`src/rtl/alu_ctrl_pkg.sv`:
```
// Shared definitions for the ALU control sequencer.
// Holds the funct codes, the HiLo-write control code, the FSM state
// encoding and the decode helpers used by alu_ctrl_seq.
package alu_ctrl_pkg;

  // Supported funct codes
  localparam logic [5:0] F_AND   = 6'd36;
  localparam logic [5:0] F_OR    = 6'd37;
  localparam logic [5:0] F_ADD   = 6'd32;
  localparam logic [5:0] F_SUB   = 6'd34;
  localparam logic [5:0] F_SLT   = 6'd42;
  localparam logic [5:0] F_SLL   = 6'd0;
  localparam logic [5:0] F_MULTU = 6'd25;
  localparam logic [5:0] F_DIVU  = 6'd27;

  // Control code written on the HiLo cycle, and the idle code
  localparam logic [5:0] C_HILO = 6'b111111;
  localparam logic [5:0] C_NOP  = 6'b000000;

  // FSM state encoding
  localparam logic [1:0] S_IDLE = 2'd0;
  localparam logic [1:0] S_RUN  = 2'd1;
  localparam logic [1:0] S_HILO = 2'd2;

  // True for ops that go through the RUN/HILO sequence
  function automatic logic is_multicycle(input logic [5:0] funct,
                                         input logic       enable_div);
    return (funct == F_MULTU) || (enable_div && (funct == F_DIVU));
  endfunction

  // True for ops that complete in a single cycle
  function automatic logic is_single(input logic [5:0] funct);
    case (funct)
      F_AND, F_OR, F_ADD, F_SUB, F_SLT, F_SLL: return 1'b1;
      default:                                 return 1'b0;
    endcase
  endfunction

endpackage

```
`src/rtl/alu_iter_counter.sv`:
```
// Iteration counter for multi-cycle ops.
// Ports:
//   clk, reset : clock, asynchronous active-high reset
//   clr        : force count to 0 (highest priority)
//   start      : load 1 (first RUN cycle of a new op)
//   inc        : count up by one
//   cnt        : current count
//   tc         : terminal count, high when cnt == ITER
module alu_iter_counter #(
  parameter int ITER  = 32,
  parameter int CNT_W = 7
) (
  input  logic             clk,
  input  logic             reset,
  input  logic             clr,
  input  logic             start,
  input  logic             inc,
  output logic [CNT_W-1:0] cnt,
  output logic             tc
);

  // NOTE: sequential state uses non-blocking assignments so every register
  // samples pre-edge values regardless of block ordering.
  always_ff @(posedge clk or posedge reset) begin
    if (reset) begin
      cnt <= '0;
    end else if (clr) begin
      cnt <= '0;
    end else if (start) begin
      cnt <= CNT_W'(1);
    end else if (inc) begin
      cnt <= cnt + CNT_W'(1);
    end
  end

  // The controller clears on tc, so the count never passes ITER.
  assign tc = (cnt == CNT_W'(ITER));

endmodule

```
`src/rtl/alu_ctrl_seq.sv`:
```
// ALU control sequencer.
// Registers the funct code onto the four per-unit control buses and
// sequences MULTU/DIVU through ITER RUN cycles followed by one HILO cycle
// that presents the HiLo-write code.
// Ports:
//   clk, reset          : clock, asynchronous active-high reset
//   valid, funct        : funct code presented; sampled only in IDLE
//   ctrl_alu/sht/div/mux: registered control buses (always equal)
//   busy                : multi-cycle op in RUN or HILO
//   done, hilo_we       : one-cycle pulses coincident with HILO
//   illegal             : one-cycle pulse for an unsupported funct
//   iter_cnt            : current iteration count
module alu_ctrl_seq
  import alu_ctrl_pkg::*;
#(
  parameter int ITER       = 32,
  parameter int CNT_W      = 7,
  parameter bit ENABLE_DIV = 1'b1
) (
  input  logic             clk,
  input  logic             reset,
  input  logic             valid,
  input  logic [5:0]       funct,
  output logic [5:0]       ctrl_alu,
  output logic [5:0]       ctrl_sht,
  output logic [5:0]       ctrl_div,
  output logic [5:0]       ctrl_mux,
  output logic             busy,
  output logic             done,
  output logic             hilo_we,
  output logic             illegal,
  output logic [CNT_W-1:0] iter_cnt
);

  logic [1:0] state;
  logic [5:0] ctrl_q;
  logic       cnt_clr;
  logic       cnt_start;
  logic       cnt_inc;
  logic       cnt_tc;
  logic       accept_mc;

  // NOTE: every signal written in always_comb gets a default first, so no
  // path leaves it unassigned and no latch is inferred.
  always_comb begin
    accept_mc = 1'b0;
    cnt_start = 1'b0;
    cnt_inc   = 1'b0;
    cnt_clr   = 1'b0;
    if (state == S_IDLE) begin
      accept_mc = valid && is_multicycle(funct, ENABLE_DIV);
      cnt_start = accept_mc;
    end else if (state == S_RUN) begin
      cnt_inc = !cnt_tc;
      cnt_clr = cnt_tc;
    end
  end

  alu_iter_counter #(
    .ITER  (ITER),
    .CNT_W (CNT_W)
  ) u_iter_counter (
    .clk   (clk),
    .reset (reset),
    .clr   (cnt_clr),
    .start (cnt_start),
    .inc   (cnt_inc),
    .cnt   (iter_cnt),
    .tc    (cnt_tc)
  );

  always_ff @(posedge clk or posedge reset) begin
    if (reset) begin
      state   <= S_IDLE;
      ctrl_q  <= C_NOP;
      busy    <= 1'b0;
      done    <= 1'b0;
      hilo_we <= 1'b0;
      illegal <= 1'b0;
    end else begin
      // Pulses default low; only the cycle that raises them keeps them high.
      done    <= 1'b0;
      hilo_we <= 1'b0;
      illegal <= 1'b0;
      case (state)
        S_IDLE: begin
          if (valid) begin
            if (accept_mc) begin
              ctrl_q <= funct;
              busy   <= 1'b1;
              state  <= S_RUN;
            end else if (is_single(funct)) begin
              ctrl_q <= funct;
            end else begin
              illegal <= 1'b1;
            end
          end
        end
        S_RUN: begin
          if (cnt_tc) begin
            ctrl_q  <= C_HILO;
            hilo_we <= 1'b1;
            done    <= 1'b1;
            state   <= S_HILO;
          end
        end
        S_HILO: begin
          // Drop the HiLo code after one cycle; valid is ignored here.
          ctrl_q <= C_NOP;
          busy   <= 1'b0;
          state  <= S_IDLE;
        end
        default: begin
          ctrl_q <= C_NOP;
          busy   <= 1'b0;
          state  <= S_IDLE;
        end
      endcase
    end
  end

  // One register fans out to all four units.
  assign ctrl_alu = ctrl_q;
  assign ctrl_sht = ctrl_q;
  assign ctrl_div = ctrl_q;
  assign ctrl_mux = ctrl_q;

endmodule
```
`config.mk`:
```
export PLATFORM = ihp-sg13g2
export DESIGN_NAME = alu_ctrl_seq
export DESIGN_NICKNAME = d
export VERILOG_FILES = /design/src/rtl/alu_ctrl_pkg.sv /design/src/rtl/alu_iter_counter.sv /design/src/rtl/alu_ctrl_seq.sv
export SDC_FILE = /design/constraint.sdc
export NUM_CORES = 1
export LEC_CHECK = 0
export BUFFER_PORTS_ARGS = -buffer_cell sg13g2_buf_2
export CAP_MARGIN = 30
export CORE_MARGIN = 30
export CORE_UTILIZATION = 40
export DETAILED_ROUTE_END_ITERATION = 8
export GPL_TIMING_DRIVEN = 0
export PLACE_DENSITY = 0.67
export SYNTH_ARGS = -nofsm -noshare
export SYNTH_HDL_FRONTEND = slang
export SYNTH_SLANG_ARGS = --single-unit
```
`constraint.sdc`:
```
create_clock -name clk -period 2.2 [get_ports clk]
set_clock_uncertainty 0.1 [all_clocks]
set_input_delay 0.11 -clock clk [delete_from_list [all_inputs] [get_ports clk]]
set_output_delay 0.11 -clock clk [all_outputs]
set_load 0.05 [all_outputs]
```
==> summary.md, run 1 <==
| Metric | Value |
|---|---|
| Storage cell area | `882 um^2` |
| All-Layer GR Usage | `4.01%` |
| Maximum fanout along the worst path | `8` |
| Leakage | `133 nW` |
| # port buffers | `43` |
| Per-cell routed wire length | `25.2 um` |
| Post_cts resized | `0` |
| Clock power frac | `10.6%` |
| Worst-Margin Slew | `0.307 ns` |
| Peak supply drop | `5.87 mV` |
| Rows | `17` |
| Initial Util | `42.3%` |
| Crit path cell chain | `or4_1 > nor4_2 > nor2_2 > buf_1 > a21o_1 > a21o_1` |
| Count leader, synth | `buf_1` |
| Post-synth top area cell | `dfrbpq_1` |
| CTS sink cnt | `18` |
| CP peak stage delay | `0.28 ns` |
| Clock root buffer | `buf_2` |
| 1st-pass router iterations | `4` |
| Worst Reg-to-Reg Cells | `6` |
| Final setup viols | `0` |
| Fmax | `677 MHz` |
| Max-fanout violation count | `0` |
| Post-Syn Nets | `131` |
| H-tree depth | `2` |
| FILL cells | `261` |
| Total CTS buffers | `5` |
| Switching part of the total | `40.0%` |
| Synthesis-stage register bit count | `18` |
| Gr ovfl total | `0` |
| Synth area leaders | `dfrbpq_1 (48%), buf_1 (9.1%), nor2b_1 (4.5%)` |
| Number of DRC markers in iteration 0 | `107` |
| Capturing point of the worst reg2reg path | `ctrl_alu[3]` |
| Post-DP HPWL | `3640 um` |
| Worst-Skew Late Latency | `0.19 ns` |
| Die area | `16300 um^2` |
| Mean Syn Cell Area | `15.0 um^2` |
| Chip Height | `128 um` |
| Period minus WS final | `1.48 ns` |
| Worst path most repeated cell | `a21o_1` |
| Status | `finished clean` |
| Total Routed Length | `4540 um` |
| Req. time, crit path | `2.19 ns` |
| CTS clk-pin slew, worst paths | `0.06 ns` |
| Hold crit path type | `input pin to async pin` |
| Worst endpoint data arrival time | `1.46 ns` |
| Ant diodes | `0` |
| Net count, final | `189` |
| Max-cap violations | `0` |
| Multi-input gate area in the final layout | `738 um^2` |
| Post-synth top area share | `48.3%` |
| Worst setup endpoint | `ctrl_alu[3]` |
| R2R Setup Slk | `0.72 ns` |
| Vias in the first global route | `987` |
| Int Power | `0.706 mW` |
| Slew Limit Fails | `0` |
| GR Metal4 Demand/Resource | `0%` |
| RR Startpoint | `u_iter_counter.cnt[2]` |
| CP endpoint kind | `register` |
| I/O Pins | `44` |
| Via count of the routed design | `979` |
| Startpoint types | `register` |
| Tap Cells | `0` |
| Critical path buffers and inverters | `1` |
| Placed Cells | `172` |
| Yosys warnings | `1` |
| Metal2 Track Usage GR | `10.8%` |
| Seq pwr share | `45.2%` |
| TritonCTS clock tree | `done` |
| Worst setup path class | `register to register` |
| Period utilization | `67.1%` |
| Die Width | `128 um` |
| Cells after Synth | `122` |
| Metal3 Track Usage GR | `5.81%` |
| Core area | `4320 um^2` |
| CTS max path bufs | `2` |
| Top FF cell, synth | `dfrbpq_1` |
| Netlist Area Pre-Place | `1830 um^2` |
| Worst path top cell family by delay | `simple AND/OR/NAND/NOR gates` |
| DR vias/cell | `5.44` |
| Setup TNS | `0 ns` |
| Largest net degree at the start of global routing | `9` |
| Slowest stage cell on the critical path | `nor4_2` |
| Sw power | `0.471 mW` |
| Final ANT Viol Nets | `0` |
| Logic gate share of total power | `44.2%` |
| Distinct cells, synth | `21` |
| Non-filler cells, final | `180` |
| Area Growth Syn to Fin | `28.1%` |
| CP Depth | `6` |
| Critical Path Source | `u_iter_counter.cnt[2]` |
| Most Crowded Layer GR | `Metal2` |
| RSZ-0062 raised after global routing | `false` |
| Final hold violations | `0` |
| Residual DRC | `0` |
| Global-route wire length before repair | `6920 um` |
| Initial antenna violation count | `0` |
| Most instantiated cells after synthesis | `buf_1 (23), dfrbpq_1 (18), nor2b_1 (9), nor3_1 (9), o21ai_1 (8)` |
| GP Congestion | `0.526` |
| Share of cells above drive strength 1 | `27.8%` |
| Post-synthesis sequential area ratio | `48.3%` |
| Pwr Density | `503 nW/um^2` |
| Slew headroom | `87.7%` |
| Post-CTS Setup Inserts | `0` |
| CTS Hold Buffers Added | `1` |
[logic make-up (layout without fill, tap and decap cells)]
group                  Yosys count  count (layout)  synth area share (%)
AO/OA/AOI/OAI                   21              21                  12.3
XOR/XNOR                         4               4                  3.18
buffers and inverters           30              88                  11.2
flip-flops                      18              18                  48.3
AND/OR/NAND/NOR                 49              49                  25.0
[layout by cell type, fill, tap and decap left out]
cell	count
nand2b_1	5
and2_1	4
nand4_1	2
dfrbpq_1	18
o21ai_1	8
or4_1	1
inv_1	9
a21o_1	6
and4_1	1
buf_1	30
buf_2	48
nor2_1	7
nand3_1	3
xnor2_1	2
nor3_1	9
dlygate4sd3_1	1
nand3b_1	1
nor2_2	1
nor4_2	1
xor2_1	2
a22oi_1	7
nand2_1	5
nor2b_1	9
[area by class of cell]
type / instances / share of cell area (%)
sequential: 18 / 37.7
multi-input combinational: 74 / 31.6
timing repair buffer: 51 / 19.6
buffer: 23 / 7.14
clock buffer: 5 / 1.94
inverter: 7 / 1.63
clock inverter: 2 / 0.465
[worst min path at each step]
stage / startpoint / to / depth (start not counted)
floorplan: valid / illegal / 1
global placement: valid / illegal / 2
detailed placement: valid / illegal / 2
CTS: reset / state[1] / 2
global route: reset / state[1] / 2
finish: reset / state[1] / 2
[power groups by stage]
stage | logic [mW] | registers, mW | clock network (mW)
after floorplan | 0.296 | 0.608 | 0
after global placement | 0.517 | 0.536 | 0
after detailed placement | 0.526 | 0.540 | 0
after CTS | 0.528 | 0.532 | 0.131
after global routing | 0.549 | 0.540 | 0.144
final | 0.520 | 0.532 | 0.125
[sequential cells by signal, summed over array words and instances (netlist names)]
register,count
busy,1
state,2
hilo_we,1
illegal,1
u_iter_counter.cnt,7
ctrl_alu,6
[per-stage QoR]
| stage | util, % | setup slack (ns) | area [um^2] | hold WS (ns) | power (mW) |
|---|---|---|---|---|---|
| final | 54.2 | 0.724 | 2340 | 0.0792 | 1.18 |
| after global routing | 54.2 | 0.637 | 2340 | 0.0622 | 1.23 |
| after CTS | 54.2 | 0.732 | 2340 | 0.0735 | 1.19 |
| after detailed placement | 52.5 | 0.747 | 2270 | 0.181 | 1.07 |
| after global placement | 51.3 | 0.809 | 2220 | 0.184 | 1.05 |
| after floorplan | - | 0.823 | 1830 | 0.0965 | 0.904 |
[metal layers]
layer   wire (um)  up-vias  share of wire, %
Metal1          -      523                 -
Metal3       1880       11                41
Metal2       2580      442                57
Metal5         25        -              0.55
Metal4         47        3               1.0
Note: power is estimated with default switching activity, not from simulation.
==> run 2, diff against run 1 <==
--- a/config.mk
+++ b/config.mk
@@ -11,7 +11,7 @@
 export CORE_UTILIZATION = 40
 export DETAILED_ROUTE_END_ITERATION = 8
 export GPL_TIMING_DRIVEN = 0
-export PLACE_DENSITY = 0.67
+export PLACE_DENSITY = 0.7
 export SYNTH_ARGS = -nofsm -noshare
 export SYNTH_HDL_FRONTEND = slang
 export SYNTH_SLANG_ARGS = --single-unit
==> constraint.sdc (replaced) <==
create_clock -name clk -period 1.2 [get_ports clk]
set_clock_uncertainty 0.1 [all_clocks]
set_input_delay 0.06 -clock clk [delete_from_list [all_inputs] [get_ports clk]]
set_output_delay 0.06 -clock clk [all_outputs]
set_load 0.05 [all_outputs]
==> run 2 against run 1 <==
- the flow now finishes with violations (setup timing)
- wire length up 3.6%
- sequential share of layout area down 2.5 points
- sequential cell count unchanged
- count of clock-buffer cells in the layout up 1
- via count up 3.0%
- combinational power up 88%
==> summary.md, run 2 (synthesis gave the netlist of run 1 again) <==
| Metric | Value |
|---|---|
| Status | `finished, violations left` |
| Failing checks | `setup timing` |
| I/O Pins | `44` |
| Startpoint types | `register` |
| Period minus WS final | `1.21 ns` |
| Initial Util | `42.3%` |
| Clock power frac | `10.8%` |
| Area Growth Syn to Fin | `38.8%` |
| Max FFs per register | `7` |
| Max-cap violations | `0` |
| Initial antenna violation count | `0` |
| Clock root buffer | `buf_2` |
| Worst Reg-to-Reg Cells | `6` |
| Gr ovfl total | `0` |
| Worst endpoint data arrival time | `1.20 ns` |
| Switching part of the total | `39.4%` |
| CP endpoint kind | `register` |
| Int Power | `1.33 mW` |
| All-Layer GR Usage | `3.89%` |
| Reg with most FFs | `u_iter_counter.cnt` |
| Die area | `16300 um^2` |
| Global-route wire length before repair | `6780 um` |
| Fmax | `829 MHz` |
| Via count of the routed design | `1008` |
| Tap Cells | `0` |
| Slew headroom | `89.3%` |
| Req. time, crit path | `1.20 ns` |
| Largest net degree at the start of global routing | `9` |
| Slowest stage cell on the critical path | `or4_1` |
| Layout Utilization | `58.7%` |
| Hold crit path type | `input pin to register` |
| Commonest non-fill, non-tap cell in the layout | `buf_2` |
| Rows | `17` |
| Post-Place Setup Slack | `-0.195 ns` |
| Chip Height | `128 um` |
| # port buffers | `43` |
| Sw power | `0.863 mW` |
| Crit path cell chain | `or4_1 > nor4_2 > nor2_2 > buf_8 > a21o_1 > a21o_1` |
| Ant diodes | `0` |
| Worst path most repeated cell | `a21o_1` |
| Slew Limit Fails | `0` |
| Final ANT Viol Nets | `0` |
| Total CTS buffers | `5` |
| Period utilization | `101%` |
| Commonest cells after routing, fill and taps aside | `buf_2 (49), buf_1 (33), dfrbpq_1 (13)` |
| Total Routed Length | `4700 um` |
| Critical Path Source | `u_iter_counter.cnt[1]` |
| Worst Hold Depth | `4` |
| Leakage | `129 nW` |
| Final setup viols | `1` |
| Post-DP HPWL | `3680 um` |
| FILL cells | `233` |
| CP peak stage delay | `0.21 ns` |
| GP Congestion | `0.518` |
| Net count, final | `198` |
| RR Startpoint | `u_iter_counter.cnt[1]` |
| Logic gate share of total power | `44.5%` |
| Worst-Skew Late Latency | `0.20 ns` |
| Final hold violations | `0` |
| Core area | `4320 um^2` |
| Share of cells above drive strength 1 | `34.2%` |
| CTS max path bufs | `2` |
| 1st-pass router iterations | `4` |
| Post-route setup slack | `-0.00638 ns` |
| Max-fanout violation count | `0` |
| Worst-Margin Slew | `0.268 ns` |
| CTS clk-pin slew, worst paths | `0.07 ns` |
| Final Hold Slack | `0.0494 ns` |
| Per-cell routed wire length | `24.7 um` |
| Vias in the first global route | `989` |
| CTS sink cnt | `18` |
| TritonCTS clock tree | `done` |
| Seq pwr share | `44.7%` |
| Pwr Density | `866 nW/um^2` |
| H-tree depth | `2` |
| RSZ-0062 raised after global routing | `true` |
| Number of DRC markers in iteration 0 | `42` |
| DR vias/cell | `5.31` |
| Hold_sp | `funct[0]` |
| Worst setup path class | `register to register` |
| Maximum fanout along the worst path | `8` |
| Peak supply drop | `4.31 mV` |
| Die Width | `128 um` |
| Residual DRC | `0` |
==> run 2: cell types whose count changed in the layout (fill, tap and decap cells not counted), moves of 2 or more <==
cell	delta
nor3_2	+2
buf_4	+3
dfrbpq_2	+5
dfrbpq_1	-5
nor3_1	-2
buf_8	+2
buf_1	+3
==> run 2: area by class of cell <==
type	count	area, um^2	area share, %
clock buffer	6	52.6	2.08
buffer	23	185	7.31
multi-input combinational	74	757	29.9
sequential	18	891	35.2
clock inverter	2	10.9	0.430
inverter	7	38.1	1.50
timing repair buffer	60	599	23.6
==> run 2: critical path, delay by kind of cell, from the launching register on <==
family | cells | cell delay [ns]
buffers and inverters | 1 | 0.09
DFF | 1 | 0.20
AOI/OAI and AO/OA | 2 | 0.22
and+or+nand+nor | 3 | 0.49
==> run 2: through the flow <==
stage / total power, mW / cell area, um^2 / std cells / setup TNS [ns]
5_1_grt: 2.29 / 2530 / 190 / -0.168
2_1_floorplan: 1.66 / 1830 / 122 / -0.300
3_5_place_dp: 1.96 / 2280 / 173 / -1.08
4_1_cts: 2.20 / 2420 / 184 / 0
6_report: 2.19 / 2530 / 190 / -0.00638
3_3_place_gp: 1.93 / 2220 / 165 / -0.569
==> run 2: power groups by stage <==
| stage | clock network, mW | logic (mW) | registers (mW) |
|---|---|---|---|
| after floorplan | 0 | 0.544 | 1.12 |
| after global placement | 0 | 0.948 | 0.987 |
| after detailed placement | 0 | 0.961 | 0.998 |
| after CTS | 0.246 | 0.979 | 0.979 |
| after global routing | 0.265 | 1.04 | 0.991 |
| final | 0.237 | 0.976 | 0.980 |
==> run 2: repair_timing <==
action                                  4_1_cts  5_1_grt
setup buffers                                 2        6
pin swaps                                     3        4
hold endpoints to repair                      1        0
resized for setup                            12        8
hold buffers                                  1        0
endpoints found under the setup margin        8        7
==> run 2: layer usage <==
metal	routed length, um	GRT usage [%]	up-vias	part of all wire (%)
Metal5	0	0	-	0
Metal4	49	0	0	1.0
Metal2	2680	10.1	446	57
Metal1	-	-	544	-
Metal3	1970	5.90	18	42
==> run 2: path summary, 6_finish.rpt <==
path,endpoint,slack [ns]
max,ctrl_alu[3],-0.006
min,ctrl_alu[0],0.05
max reg2reg,ctrl_alu[3],-0.006
min reg2reg,busy,0.23
max in group asynchronous,u_iter_counter.cnt[6],0.50
min in group asynchronous,ctrl_alu[3],0.20
